<file path="config.mk">
export PLATFORM = ihp-sg13g2
export DESIGN_NAME = rtc_responder
export DESIGN_NICKNAME = d
export VERILOG_FILES = /design/src/rtl/rtc_responder.sv
export SDC_FILE = /design/constraint.sdc
export NUM_CORES = 1
export LEC_CHECK = 0
export BUFFER_PORTS_ARGS = -buffer_cell sg13g2_buf_1
export CORE_ASPECT_RATIO = 1.5
export CORE_MARGIN = 24
export CORE_UTILIZATION = 45
export DETAILED_ROUTE_END_ITERATION = 16
export GPL_ROUTABILITY_DRIVEN = 0
export HOLD_SLACK_MARGIN = 0.08
export PLACE_DENSITY = 0.72
export SETUP_SLACK_MARGIN = 0.2
export SLEW_MARGIN = 20
export SYNTH_ARGS = -nofsm -noshare
export SYNTH_HDL_FRONTEND = slang
export SYNTH_SLANG_ARGS = --single-unit
</file>
<file path="constraint.sdc">
create_clock -name reloj -period 1.3 [get_ports reloj]
set_input_delay 0.26 -clock reloj [delete_from_list [all_inputs] [get_ports reloj]]
set_output_delay 0.26 -clock reloj [all_outputs]
set_load 0.005 [all_outputs]
</file>
<file path="src/rtl/rtc_responder.sv">
// Multiplexed address/data bus slave fronting a 16-entry register file whose
// registers 1..3 hold a BCD seconds/minutes/hours clock driven by a prescaler.
module rtc_responder #(
    parameter int unsigned TICK_CYCLES = 100000000,
    parameter int unsigned NREG        = 16
) (
    input  logic       reloj,
    input  logic       resetM,
    input  logic       CS,
    input  logic       RD,
    input  logic       WR,
    input  logic       A_D,
    input  logic [7:0] AD_in,
    output logic [7:0] AD_out,
    output logic       AD_oe,
    output logic       proto_err
);

    localparam int unsigned DW    = 8;
    localparam int unsigned CNT_W = (TICK_CYCLES > 1) ? $clog2(TICK_CYCLES) : 1;
    localparam logic [CNT_W-1:0] CNT_LAST = CNT_W'(TICK_CYCLES - 1);
    localparam logic [DW-1:0] SEC_LIM = 8'h59;
    localparam logic [DW-1:0] HR_LIM  = 8'h23;

    localparam logic [2:0] S_IDLE      = 3'd0;
    localparam logic [2:0] S_ADDR      = 3'd1;
    localparam logic [2:0] S_WAIT_DATA = 3'd2;
    localparam logic [2:0] S_WRITE     = 3'd3;
    localparam logic [2:0] S_READ      = 3'd4;

    logic [2:0]       state_q, state_d;
    logic [DW-1:0]    addr_q, addr_d;
    logic [DW-1:0]    regs_q [NREG];
    logic [DW-1:0]    regs_d [NREG];
    logic [CNT_W-1:0] cnt_q, cnt_d;
    logic             ad_oe_q, ad_oe_d;
    logic [DW-1:0]    ad_out_q, ad_out_d;
    logic             perr_q, perr_d;
    logic             cs_q, cs_d, rd_q, rd_d, wr_q, wr_d, ad_q, ad_d;
    logic             wr_prev_q, wr_prev_d;
    logic [DW-1:0]    din_q, din_d, din_prev_q, din_prev_d;

    logic             wr_rise, tick, host_we;
    logic [DW-1:0]    rd_val;
    logic [DW:0]      sec_n, min_n, hr_n;

    // Saturating BCD increment: digits above 9 count as 9; returns {carry, value}.
    function automatic logic [DW:0] bcd_inc(input logic [DW-1:0] v, input logic [DW-1:0] lim);
        logic [3:0]    tens;
        logic [3:0]    ones;
        logic [DW-1:0] clamp;
        tens  = (v[7:4] > 4'd9) ? 4'd9 : v[7:4];
        ones  = (v[3:0] > 4'd9) ? 4'd9 : v[3:0];
        clamp = {tens, ones};
        if (v == lim || clamp > lim) begin
            bcd_inc = {1'b1, 8'h00};
        end else if (ones == 4'd9) begin
            bcd_inc = {1'b0, tens + 4'd1, 4'd0};
        end else begin
            bcd_inc = {1'b0, tens, ones + 4'd1};
        end
    endfunction

    always_comb begin
        state_d    = state_q;
        addr_d     = addr_q;
        regs_d     = regs_q;
        ad_oe_d    = 1'b0;
        ad_out_d   = 8'h00;
        perr_d     = perr_q;
        cs_d       = CS;
        rd_d       = RD;
        wr_d       = WR;
        ad_d       = A_D;
        wr_prev_d  = wr_q;
        din_d      = AD_in;
        din_prev_d = din_q;
        host_we    = 1'b0;
        wr_rise    = wr_q & ~wr_prev_q;
        tick       = (cnt_q == CNT_LAST);
        rd_val     = (addr_q[7:4] == 4'd0) ? regs_q[addr_q[3:0]] : 8'h00;
        sec_n      = bcd_inc(regs_q[1], SEC_LIM);
        min_n      = bcd_inc(regs_q[2], SEC_LIM);
        hr_n       = bcd_inc(regs_q[3], HR_LIM);
        cnt_d      = tick ? '0 : cnt_q + CNT_W'(1);

        case (state_q)
            S_IDLE: begin
                if (!cs_q && !wr_q && !ad_q) state_d = S_ADDR;
            end
            S_ADDR: begin
                // din_prev holds the bus value from the last cycle WR was low
                if (wr_rise) begin
                    addr_d  = din_prev_q;
                    state_d = S_WAIT_DATA;
                end else if (cs_q) begin
                    state_d = S_IDLE;
                end
            end
            S_WAIT_DATA: begin
                if (cs_q) begin
                    state_d = S_IDLE;
                end else if (ad_q && !wr_q && rd_q) begin
                    state_d = S_WRITE;
                end else if (ad_q && !rd_q && wr_q) begin
                    state_d  = S_READ;
                    ad_oe_d  = 1'b1;
                    ad_out_d = rd_val;
                end
            end
            S_WRITE: begin
                if (wr_rise) begin
                    host_we = (addr_q[7:4] == 4'd0);
                    state_d = S_IDLE;
                end else if (cs_q) begin
                    state_d = S_IDLE;
                end
            end
            S_READ: begin
                if (rd_q || cs_q) begin
                    state_d = S_IDLE;
                end else begin
                    ad_oe_d  = 1'b1;
                    ad_out_d = ad_out_q;
                end
            end
            default: state_d = S_IDLE;
        endcase

        if (!cs_q && !rd_q && (!ad_q || !wr_q)) perr_d = 1'b1;
        if (state_q == S_IDLE && !cs_q && ad_q && (!rd_q || !wr_q)) perr_d = 1'b1;

        // Tick chain is computed from old values; a host write then overrides its target.
        if (tick) begin
            regs_d[1] = sec_n[DW-1:0];
            if (sec_n[DW]) begin
                regs_d[2] = min_n[DW-1:0];
                if (min_n[DW]) regs_d[3] = hr_n[DW-1:0];
            end
        end
        if (host_we) begin
            regs_d[addr_q[3:0]] = din_prev_q;
            if (addr_q[3:0] == 4'd1) cnt_d = '0;
        end
    end

    always_ff @(posedge reloj or negedge resetM) begin
        if (!resetM) begin
            state_q    <= S_IDLE;
            addr_q     <= 8'h00;
            for (int i = 0; i < NREG; i++) regs_q[i] <= 8'h00;
            cnt_q      <= '0;
            ad_oe_q    <= 1'b0;
            ad_out_q   <= 8'h00;
            perr_q     <= 1'b0;
            cs_q       <= 1'b1;
            rd_q       <= 1'b1;
            wr_q       <= 1'b1;
            ad_q       <= 1'b1;
            wr_prev_q  <= 1'b1;
            din_q      <= 8'h00;
            din_prev_q <= 8'h00;
        end else begin
            state_q    <= state_d;
            addr_q     <= addr_d;
            regs_q     <= regs_d;
            cnt_q      <= cnt_d;
            ad_oe_q    <= ad_oe_d;
            ad_out_q   <= ad_out_d;
            perr_q     <= perr_d;
            cs_q       <= cs_d;
            rd_q       <= rd_d;
            wr_q       <= wr_d;
            ad_q       <= ad_d;
            wr_prev_q  <= wr_prev_d;
            din_q      <= din_d;
            din_prev_q <= din_prev_d;
        end
    end

    assign AD_out    = ad_out_q;
    assign AD_oe     = ad_oe_q;
    assign proto_err = perr_q;

endmodule

</file>
* Yosys cells after proc, flatten, opt, wreduce, memory -nomap -nowiden *
Index checks and enable logic that the tools add are counted.

storage, ports and cells
  flip-flop bits (word level) = 197
  input port bits = 14
  output and inout port bits = 10
  word-level logic and storage cells = 141

cells by class
  add/subtract/negate cells = 7
  magnitude comparators = 11
  equal/unequal tests = 15
  multiplexer cells = 49
  bitwise operators = 3
  reduce and logical (&&, ||, !) cells = 27

operators with widths
  kind                                                                              count
  128-bit bitwise mux                                                               1
  120-bit two-way mux                                                               1
  8-bit two-way mux                                                                 13
  27-bit two-way mux                                                                3
  8-bit binary-select mux with 4-bit select                                         1
  8-bit demux with 4-bit select                                                     1
  27-bit by 1-bit adder with 27-bit output (second input constant)                  1
  27-bit equality test (second input constant)                                      1
  4-bit by 1-bit adder with 4-bit output (second input constant)                    6
  4-bit greater-than comparator (second input constant)                             6
  24-bit two-way mux                                                                1
  3-bit two-way mux                                                                 8
  4-bit two-way mux                                                                 6
  9-bit two-way mux                                                                 2
  8-bit by 7-bit equality test with 1-bit output (second input constant)            2
  8-bit by 7-bit greater-than comparator with 1-bit output (second input constant)  2
  16-bit two-way mux                                                                1
  8-bit one-hot mux with 2 select lines                                             1
  3-bit one-hot mux with 5 select lines                                             1
  4-bit equality test (second input constant)                                       3
  1-bit logical AND                                                                 12
  8-bit by 6-bit equality test with 1-bit output (second input constant)            1
  8-bit by 6-bit greater-than comparator with 1-bit output (second input constant)  1
  1-bit two-way mux                                                                 8
  19 further kinds                                                                  29

* Longest topological paths before layout *
Gate-level depths: netlist of run 1.

  word-level depth = 10
  mapped depth = 9
  gate-level depth less buffers = 6

* Least setup slack after synthesis of run 1 *
Ideal clock, no wire load.

  path type = register to register
  start point = reg addr_q[6]
  end point = reg regs_q[123] in the netlist's numbering
  library setup time = 0.122 ns
  arrival time = 1.268 ns
  data required time = 1.178 ns
  slack = -0.090 ns
  cell stages (with the launch flop) = 7
  buffers on the path = 1
  period minus slack after synthesis = 1.390 ns
  cell sequence = dfrbpq_1 or4_1 nor4_2 nand2_2 nor4_2 buf_8 mux2_1

between the ends
  word-level cells in the longest chain between the ends = 3

RTL lines
  item                    RTL line  text
  start, declared         32        logic [DW-1:0] addr_q, addr_d;
  start signal, assigned  165       addr_q <= addr_d;
  4-bit zero test         113       host_we = (addr_q[7:4] == 4'd0);
  1-bit two-way mux       112       if (wr_rise) begin
  1-bit two-way mux       87        case (state_q)
  end signal, assigned    166       regs_q <= regs_d;
  end, declared           33        logic [DW-1:0] regs_q [NREG];

Every way passes these cells.
A chain may end at the register's enable or synchronous reset.

* Worst setup path after layout of run 1 *
  start point = reg addr_q[6]
  end point = reg regs_q[35] in the netlist's numbering

The elaborated chain is that of the path after synthesis.

==> results of run 1 <==
[worst max-delay path, stage by stage (launching register included)]
cell and delay (ns):
dfrbpq_2 0.18, or4_1 0.22, nor4_2 0.15, buf_2 0.15
buf_1 0.09, nand2_2 0.09, buf_1 0.09, or3_1 0.18
buf_8 0.12, mux2_1 0.13
[repair_timing]
action | in CTS | in global routing
resized for setup | 39 | 37
hold endpoints to repair | 12 | 0
hold buffers | 12 | 0
endpoints found under the setup margin | 164 | 171
pin swaps | 12 | 10
setup buffers | 16 | 7
[flip-flops by register name, indices dropped and copies added, names as in the netlist, 3 cells and up]
signal,count
regs_q,128
din_prev_q,8
cnt_q,27
AD_out,8
state_q,3
addr_q,8
din_prev_d,8
[worst paths after layout]
check	start	endpoint	cells past startpoint
setup / recovery	addr_q[6]	regs_q[35]	9
hold / removal	resetM	addr_q[2]	2
setup reg to reg	addr_q[6]	regs_q[35]	9
max in group asynchronous	resetM	regs_q[105]	4
min in group reloj	din_prev_d[1]	din_prev_q[1]	0
hold reg to reg	din_prev_d[1]	din_prev_q[1]	0
[power by group through the flow]
stage	combinational, mW	sequential, mW	clock [mW]
floorplan	1.21	8.58	0
global placement	1.56	8.63	0
detailed placement	1.57	8.64	0
CTS	1.64	8.57	5.55
global route	1.84	8.58	5.82
finish	1.75	8.57	5.49
[Yosys cell counts, drive strengths merged]
cell / count
a21o: 5
a21oi: 23
a221oi: 2
a22oi: 18
and2: 11
and3: 2
and4: 8
buf: 81
dfrbpq: 197
inv: 33
mux2: 91
mux4: 40
nand2: 59
nand2b: 13
nand3: 15
nand3b: 1
nand4: 16
nor2: 42
nor2b: 5
nor3: 32
nor4: 13
o21ai: 57
or2: 3
or3: 3
or4: 1
xnor2: 8
xor2: 17
[metal layers]
layer | vias to the layer above | GRT usage [%]
Metal4 | 0 | 0
Metal1 | 3456 | -
Metal5 | - | 0
Metal3 | 135 | 9.45
Metal2 | 3181 | 20.5
[area by class of cell]
class	instances	area, µm²	share of cell area (%)
clock inverter	5	27.2	0.128
inverter	33	180	0.845
sequential	197	9660	45.4
clock buffer	49	1500	7.08
multi-input combinational	485	6920	32.6
timing repair buffer	242	2970	14.0
[cell families (layout without fill, tap and decap cells)]
kind of cell | after synthesis | after routing | share of synthesized area, %
AND/OR/NAND/NOR | 224 | 224 | 12.1
XOR/XNOR | 25 | 25 | 2.10
buffers and inverters | 114 | 329 | 5.71
AO/OA/AOI/OAI | 105 | 105 | 5.87
multiplexers | 131 | 131 | 18.4
flip-flops | 197 | 197 | 55.9
[per-stage QoR]
stage               worst slack (ns)  cell area, µm²  hold slack (ns)  std cells
floorplan                    -0.0516           17900            0.184        796
finish                        -0.210           21300            0.189       1011
global route                  -0.307           21300            0.164       1011
CTS                           -0.195           20800            0.176       1004
global placement              -0.160           18700            0.185        922
detailed placement            -0.192           18700            0.185        922
==> impl_metrics.py, run 1 <==
metrics = {
    "sta": {
        "relSlewSlack_pct": 87.8,
        "fin_crit_sh_pct": 116,
        "skew_ns": 0.0147,
        "drv_fanout": 1,
        "slew_violations": 0,
        "tns_ns": -17.54,
        "worst_pin_slew_ns": 0.306,
        "setup_slack_ns": -0.210,
        "setup_viol": 153,
        "finalHoldViolations": 0,
        "fin_crit_ns": 1.51,
        "max_freq_ghz": 0.662,
        "rsz0062_at_grt": "true",
    },
    "detailed_routing": {
        "route.detailed.drc": 0,
        "metal2_length_um": 18900,
        "route.metal4.wl_um": 843,
        "routed-wl-metal3_um": 11800,
        "wl_um": 31600,
        "firstDrtPassIters": 4,
        "detail-route-antenna-nets": 0,
        "via_per_inst": 6.70,
        "vias": 6772,
        "wl_per_cell_um": 31.2,
        "drt_iter0_markers": 439,
        "routed.top_layer": "Metal4",
    },
    "cells_and_area": {
        "syn_to_final_growth_pct": 23.0,
        "final_cell_mix": "194 x dfrbpq_1, 136 x buf_1, 91 x mux2_1",
        "nets": 1022,
        "utilization_pct": 56.7,
        "n_fill_cell": 1852,
        "layout-drive-gt1-share_pct": 22.3,
        "diodes": 0,
        "final_common_cell": "dfrbpq_1",
    },
    "power": {
        "switching_share_pct": 16.4,
        "finalPower_mw": 15.8,
        "vdd_ir_drop_max_mv": 11.7,
        "power_frac_clock_pct": 34.7,
        "leakagePower_nw": 1190,
        "power_density_mw_per_mm2": 744,
        "seqPwrFrac_pct": 54.2,
        "p_int_mw": 13.2,
        "switchingPower_mw": 2.59,
        "pwr-share-comb_pct": 11.1,
    },
    "synth": {
        "ys_warn_count": 1,
        "synth_area_leader_cell": "dfrbpq_1",
        "synthTopCellsByArea": "dfrbpq_1 56%, mux2_1 9.6%, mux4_1 8.8%",
        "synth_fp_nets": 810,
        "syn_avg_cell_area_um2": 21.7,
        "synth_top_area_share_pct": 55.9,
        "synth-seq-cells": 197,
        "syn_area_mm2": 0.0173,
        "ys_types": 34,
        "seq_area_frac_synth_pct": 55.9,
        "synthCells": 796,
    },
    "placed_design": {
        "io_buffers": 23,
        "place_hpwl_um": 23200,
    },
    "global_routing": {
        "grt_overflow_total": 0,
        "antenna_found_initial": 0,
        "grt_pass1_vias": 6892,
        "grt_max_degree": 17,
        "grt_use_total_pct": 7.18,
        "grt_pass1_wl_um": 48800,
    },
    "floorplanning": {
        "die_area_mm2": 0.0599,
        "initial_core_util_pct": 46.1,
        "rows": 62,
        "taps": 0,
        "die_width_um": 208,
        "die_y_um": 288,
        "num_io_pins": 24,
        "core_area_mm2": 0.0375,
    },
    "clock_network": {
        "cts_max_level": 5,
        "cts_sinks": 197,
        "cts_buffer_depth": 3,
        "insertion_delay_ns": 0.38,
        "cts_buffers": 49,
        "clk_pin_slew_ns": 0.03,
        "cts.root.buffer_cell": "buf_8",
        "cts_tree": "built",
    },
    "critical_path": {
        "reg2reg_slack_ns": -0.21,
        "cp-end-kind": "flip-flop",
        "startpoint_type": "flip-flop",
        "worstPathRequired_ns": 1.56,
        "cp.arrival_ns": 1.77,
        "worstSetupPathType": "flip-flop to flip-flop",
        "cp_max_fo": 8,
    },
    "job": {
        "cap_viol_max_count": 0,
    },
    "status": {
        "violations": "fanout limit, setup timing",
        "status": "finished with violations",
    },
    "worst_hold_path": {
        "min_path_type": "input pin to async pin",
    },
}
No activity file was read; power rests on OpenSTA's default activity.
==> run 2: changes to the inputs <==
TNS_END_PERCENT = 50   (was default)
==> impl_metrics.py, run 2 (same netlist as run 1, synthesis figures left out) <==
metrics = {
    "critical_path": {
        "crit_path_top_delay_cell": "or4_1",
        "critPathLaunch": "addr_q[6]",
        "cp-end-kind": "flip-flop",
        "max_stage_delay_ns": 0.22,
        "cpMostUsedCell": "buf_2",
        "cp_max_fo": 7,
        "cp.depth": 8,
        "cp.arrival_ns": 1.64,
        "worstSetupPathType": "flip-flop to flip-flop",
        "worstPathRequired_ns": 1.56,
        "r2r-start": "addr_q[6]",
        "crit_chain": "or4_1 > nor4_2 > buf_2 > buf_2 > and2_1 > nand4_1 > buf_2 > mux2_1",
        "reg2reg_to": "regs_q[3]",
        "path_delay_family": "simple AND/OR/NAND/NOR gates",
        "startpoint_type": "flip-flop",
        "rr_worst_depth": 8,
        "reg2reg_slack_ns": -0.07,
        "path_buf_inv": 3,
    },
    "sta": {
        "skew_ns": 0.0111,
        "fin_crit_sh_pct": 106,
        "max_freq_ghz": 0.728,
        "slew_violations": 0,
        "setup_slack_ns": -0.0736,
        "worst_pin_slew_ns": 0.321,
        "drv_fanout": 1,
        "relSlewSlack_pct": 87.2,
        "setup_viol": 97,
        "fin_crit_ns": 1.37,
        "rsz0062_at_grt": "true",
        "finalHoldViolations": 0,
    },
    "job": {
        "cap_viol_max_count": 0,
    },
    "cells_and_area": {
        "final_cell_mix": "193 x dfrbpq_1, 130 x buf_1, 91 x mux2_1",
        "nets": 1005,
        "final_common_cell": "dfrbpq_1",
        "utilization_pct": 56.0,
        "syn_to_final_growth_pct": 21.5,
        "final_area_mm2": 0.0210,
        "top_regs": "regs_q (128), cnt_q (27)",
        "layout-drive-gt1-share_pct": 21.0,
        "regMostFlops": "regs_q",
        "largest_reg_flops": 128,
        "diodes": 0,
        "multi_input_area_mm2": 0.00689,
        "register_area_mm2": 0.00966,
        "n_fill_cell": 1879,
    },
    "power": {
        "vdd_ir_drop_max_mv": 10.8,
        "switchingPower_mw": 2.58,
        "p_int_mw": 13.2,
        "power_density_mw_per_mm2": 751,
        "pwr-share-comb_pct": 10.7,
        "leakagePower_nw": 1200,
        "power_frac_clock_pct": 34.9,
        "switching_share_pct": 16.4,
        "seqPwrFrac_pct": 54.4,
    },
    "detailed_routing": {
        "wl_per_cell_um": 30.9,
        "drt_iter0_markers": 326,
        "route.detailed.drc": 0,
        "wl_um": 30700,
        "via_per_inst": 6.70,
        "detail-route-antenna-nets": 0,
        "firstDrtPassIters": 4,
        "vias": 6660,
    },
    "status": {
        "violations": "fanout limit, setup timing",
        "status": "finished with violations",
    },
    "global_routing": {
        "grt_use_total_pct": 6.93,
        "grt_pass1_wl_um": 47500,
        "grt_overflow_total": 0,
        "grt_pass1_vias": 6746,
        "grt_max_degree": 17,
        "antenna_found_initial": 0,
    },
    "clock_network": {
        "cts_buffer_depth": 3,
        "insertion_delay_ns": 0.38,
        "cts_buffers": 49,
        "clk_pin_slew_ns": 0.03,
        "cts_tree": "built",
        "cts_max_level": 5,
        "cts.root.buffer_cell": "buf_8",
        "cts_sinks": 197,
    },
    "placed_design": {
        "dp_slack_ns": -0.0893,
        "placed_cell_area_mm2": 0.0185,
        "place_hpwl_um": 22600,
        "io_buffers": 23,
    },
    "floorplanning": {
        "taps": 0,
        "initial_core_util_pct": 46.1,
        "die_width_um": 208,
        "core_area_mm2": 0.0375,
        "num_io_pins": 24,
        "rows": 62,
        "die_area_mm2": 0.0599,
        "die_y_um": 288,
    },
    "worst_hold_path": {
        "hold_end": "din_prev_q[2]",
        "min_path_type": "flip-flop to flip-flop",
        "min-delay-start": "din_prev_d[2]",
        "hold_depth": 0,
    },
}
run 2: cell count changes in the layout (fill, tap and decap cells not counted), sizes merged:
cell,change
buf,-17
run 2: how the worst max path moves through the flow:
stage | endpoint | slack (ns)
CTS | cnt_q[8] | -0.05
global route | regs_q[115] | -0.17
floorplan | regs_q[123] | -0.05
finish | regs_q[3] | -0.07
detailed placement | regs_q[7] | -0.09
global placement | regs_q[3] | -0.06
run 2: power groups by stage:
| stage | Combinational, mW | Sequential [mW] | Clock, mW |
|---|---|---|---|
| after floorplan | 1.15 | 8.58 | 0 |
| after global placement | 1.53 | 8.62 | 0 |
| after detailed placement | 1.55 | 8.63 | 0 |
| after CTS | 1.62 | 8.56 | 5.55 |
| after global routing | 1.77 | 8.59 | 5.81 |
| final | 1.68 | 8.57 | 5.50 |
run 2: layer usage:
layer,vias up,wire length [µm],global-route usage [%]
Metal5,-,0,0
Metal4,0,1270,0.302
Metal3,154,11200,9.14
Metal2,3085,18200,19.4
Metal1,3421,-,-
run 2: area by class of cell:
type                       instances  share of cell area (%)
sequential                       197                    46.0
multi-input combinational        485                    32.8
timing repair buffer             225                    13.0
clock buffer                      49                    7.17
inverter                          33                   0.856
clock inverter                     5                   0.130
run 2: through the flow:
step	instances	total power, mW	hold WS [ns]	TNS [ns]
2_1_floorplan	796	9.73	0.184	-0.814
3_3_place_gp	911	10.2	0.185	-1.05
3_5_place_dp	911	10.2	0.184	-1.98
4_1_cts	986	15.7	0.192	-1.43
5_1_grt	994	16.2	0.196	-13.89
6_report	994	15.8	0.191	-3.08
run 2: repair_timing:
action                     CTS  global route
setup buffers                9             8
resized for setup           59            35
hold endpoints to repair    12             0
setup endpoints to repair  171           171
hold buffers                12             0
pin swaps                   52            38
==> run 3: changes to the inputs <==
CORE_UTILIZATION = 50   (was 45)
PLACE_DENSITY = 0.79   (was 0.72)
==> impl_metrics.py, run 3 (same netlist as run 1, synthesis figures left out) <==
metrics = {
    "clock_network": {
        "clk_pin_slew_ns": 0.03,
        "cts_sinks": 197,
        "insertion_delay_ns": 0.37,
        "cts_max_level": 5,
        "cts_buffers": 49,
        "cts_buffer_depth": 3,
        "cts_tree": "built",
        "cts.root.buffer_cell": "buf_8",
    },
    "critical_path": {
        "crit_chain": "or4_1 > nor4_2 > buf_4 > nand2_2 > buf_8 > nor3_2 > buf_2 > mux2_1",
        "path_buf_inv": 3,
        "cp-end-kind": "flip-flop",
        "worstSetupPathType": "flip-flop to flip-flop",
        "worstPathRequired_ns": 1.54,
        "cp.depth": 8,
        "rr_worst_depth": 8,
        "max_stage_delay_ns": 0.23,
        "cp_max_fo": 7,
        "startpoint_type": "flip-flop",
        "cp.arrival_ns": 1.69,
        "crit_path_top_delay_cell": "or4_1",
        "path_delay_family": "simple AND/OR/NAND/NOR gates",
    },
    "placed_design": {
        "placed_cell_area_mm2": 0.0185,
        "dp.cells": 914,
        "io_buffers": 23,
        "place_hpwl_um": 22700,
    },
    "detailed_routing": {
        "wl_per_cell_um": 32.3,
        "drt_iter0_markers": 494,
        "via_per_inst": 6.99,
        "wl_um": 32200,
        "vias": 6968,
        "firstDrtPassIters": 5,
        "route.detailed.drc": 0,
        "detail-route-antenna-nets": 0,
    },
    "global_routing": {
        "grt_pass1_vias": 6911,
        "grt_overflow_total": 0,
        "grt_max_degree": 17,
        "grt_pass1_wl_um": 49300,
        "antenna_found_initial": 0,
        "grt_use_total_pct": 7.77,
    },
    "sta": {
        "worst_pin_slew_ns": 0.292,
        "slew_violations": 0,
        "max_freq_ghz": 0.690,
        "relSlewSlack_pct": 88.4,
        "rsz0062_at_grt": "true",
        "fin_crit_ns": 1.45,
        "finalHoldViolations": 0,
        "fin_crit_sh_pct": 112,
        "holdWs_ns": 0.188,
        "skew_ns": 0.0123,
        "setup_slack_ns": -0.150,
        "drv_fanout": 1,
        "setup_viol": 152,
    },
    "cells_and_area": {
        "nets": 1008,
        "syn_to_final_growth_pct": 21.1,
        "n_fill_cell": 1495,
        "final_area_mm2": 0.0209,
        "final_cells": 997,
        "top_regs": "regs_q (128), cnt_q (27)",
        "diodes": 0,
        "final_cell_mix": "196 x dfrbpq_1, 121 x buf_1, 91 x mux2_1",
        "final_common_cell": "dfrbpq_1",
        "layout-drive-gt1-share_pct": 20.7,
        "utilization_pct": 61.8,
        "largest_reg_flops": 128,
        "regMostFlops": "regs_q",
    },
    "floorplanning": {
        "die_y_um": 276,
        "initial_core_util_pct": 51.1,
        "taps": 0,
        "rows": 59,
        "die_width_um": 200,
        "core_area_mm2": 0.0338,
        "num_io_pins": 24,
        "die_area_mm2": 0.0551,
    },
    "power": {
        "leakagePower_nw": 995,
        "power_density_mw_per_mm2": 751,
        "vdd_ir_drop_max_mv": 6.78,
    },
    "status": {
        "status": "finished with violations",
        "violations": "fanout limit, setup timing",
    },
    "worst_hold_path": {
        "min_path_type": "flip-flop to flip-flop",
        "hold_depth": 0,
    },
    "job": {
        "cap_viol_max_count": 0,
    },
}
[run 3: what timing repair did]
item / 4_1_cts / 5_1_grt
hold buffers: 12 / 0
hold endpoints to repair: 12 / 0
endpoints found under the setup margin: 166 / 171
pin swaps: 23 / 11
gates resized for setup: 48 / 41
setup buffers: 8 / 9
[run 3: report_power, final]
part / internal (mW) / total (mW) / switching [mW]
combinational: 1.01 / 1.66 / 0.645
clock: 3.66 / 5.50 / 1.84
sequential: 8.44 / 8.56 / 0.116
total: 13.1 / 15.7 / 2.60
[run 3: routing by layer]
| metal | vias to the layer above | wire (µm) | track usage [%] |
|---|---|---|---|
| Metal5 | - | 39 | 0 |
| Metal2 | 3237 | 18300 | 21.7 |
| Metal4 | 5 | 2250 | 0.585 |
| Metal3 | 305 | 11600 | 10.0 |
| Metal1 | 3421 | - | - |
[run 3: worst paths after layout]
path | from | endpoint | slack (ns)
worst min register to register | din_prev_d[0] | din_prev_q[0] | 0.19
min in group asynchronous | resetM | cnt_q[10] | 0.33
max in group asynchronous | resetM | regs_q[69] | 0.67
worst min-delay path | din_prev_d[0] | din_prev_q[0] | 0.19
worst max-delay path | addr_q[6] | regs_q[55] | -0.15
worst max register to register | addr_q[6] | regs_q[55] | -0.15
[run 3: final cells by class]
type,instances,area [µm²],share of cell area [%]
multi-input cells,485,6870,32.8
flip-flops and latches,197,9650,46.1
clock inverters,5,27.2,0.130
inverters,33,180,0.859
clock buffers,49,1500,7.19
repair buffers,228,2690,12.8
[run 3: worst reg2reg max path: stages, from the launching register on]
cell,delay [ns]
dfrbpq_1,0.18
or4_1,0.23
nor4_2,0.12
buf_4,0.16
nand2_2,0.06
buf_8,0.09
nor3_2,0.16
buf_2,0.15
mux2_1,0.18
[run 3: through the flow]
stage / total power, mW / worst slack [ns] / TNS, ns
after floorplan: 9.73 / -0.0516 / -0.814
after global placement: 10.2 / -0.0790 / -1.43
after detailed placement: 10.2 / -0.130 / -6.74
after CTS: 15.7 / -0.0802 / -5.33
after global routing: 16.1 / -0.188 / -17.30
final: 15.7 / -0.150 / -10.90
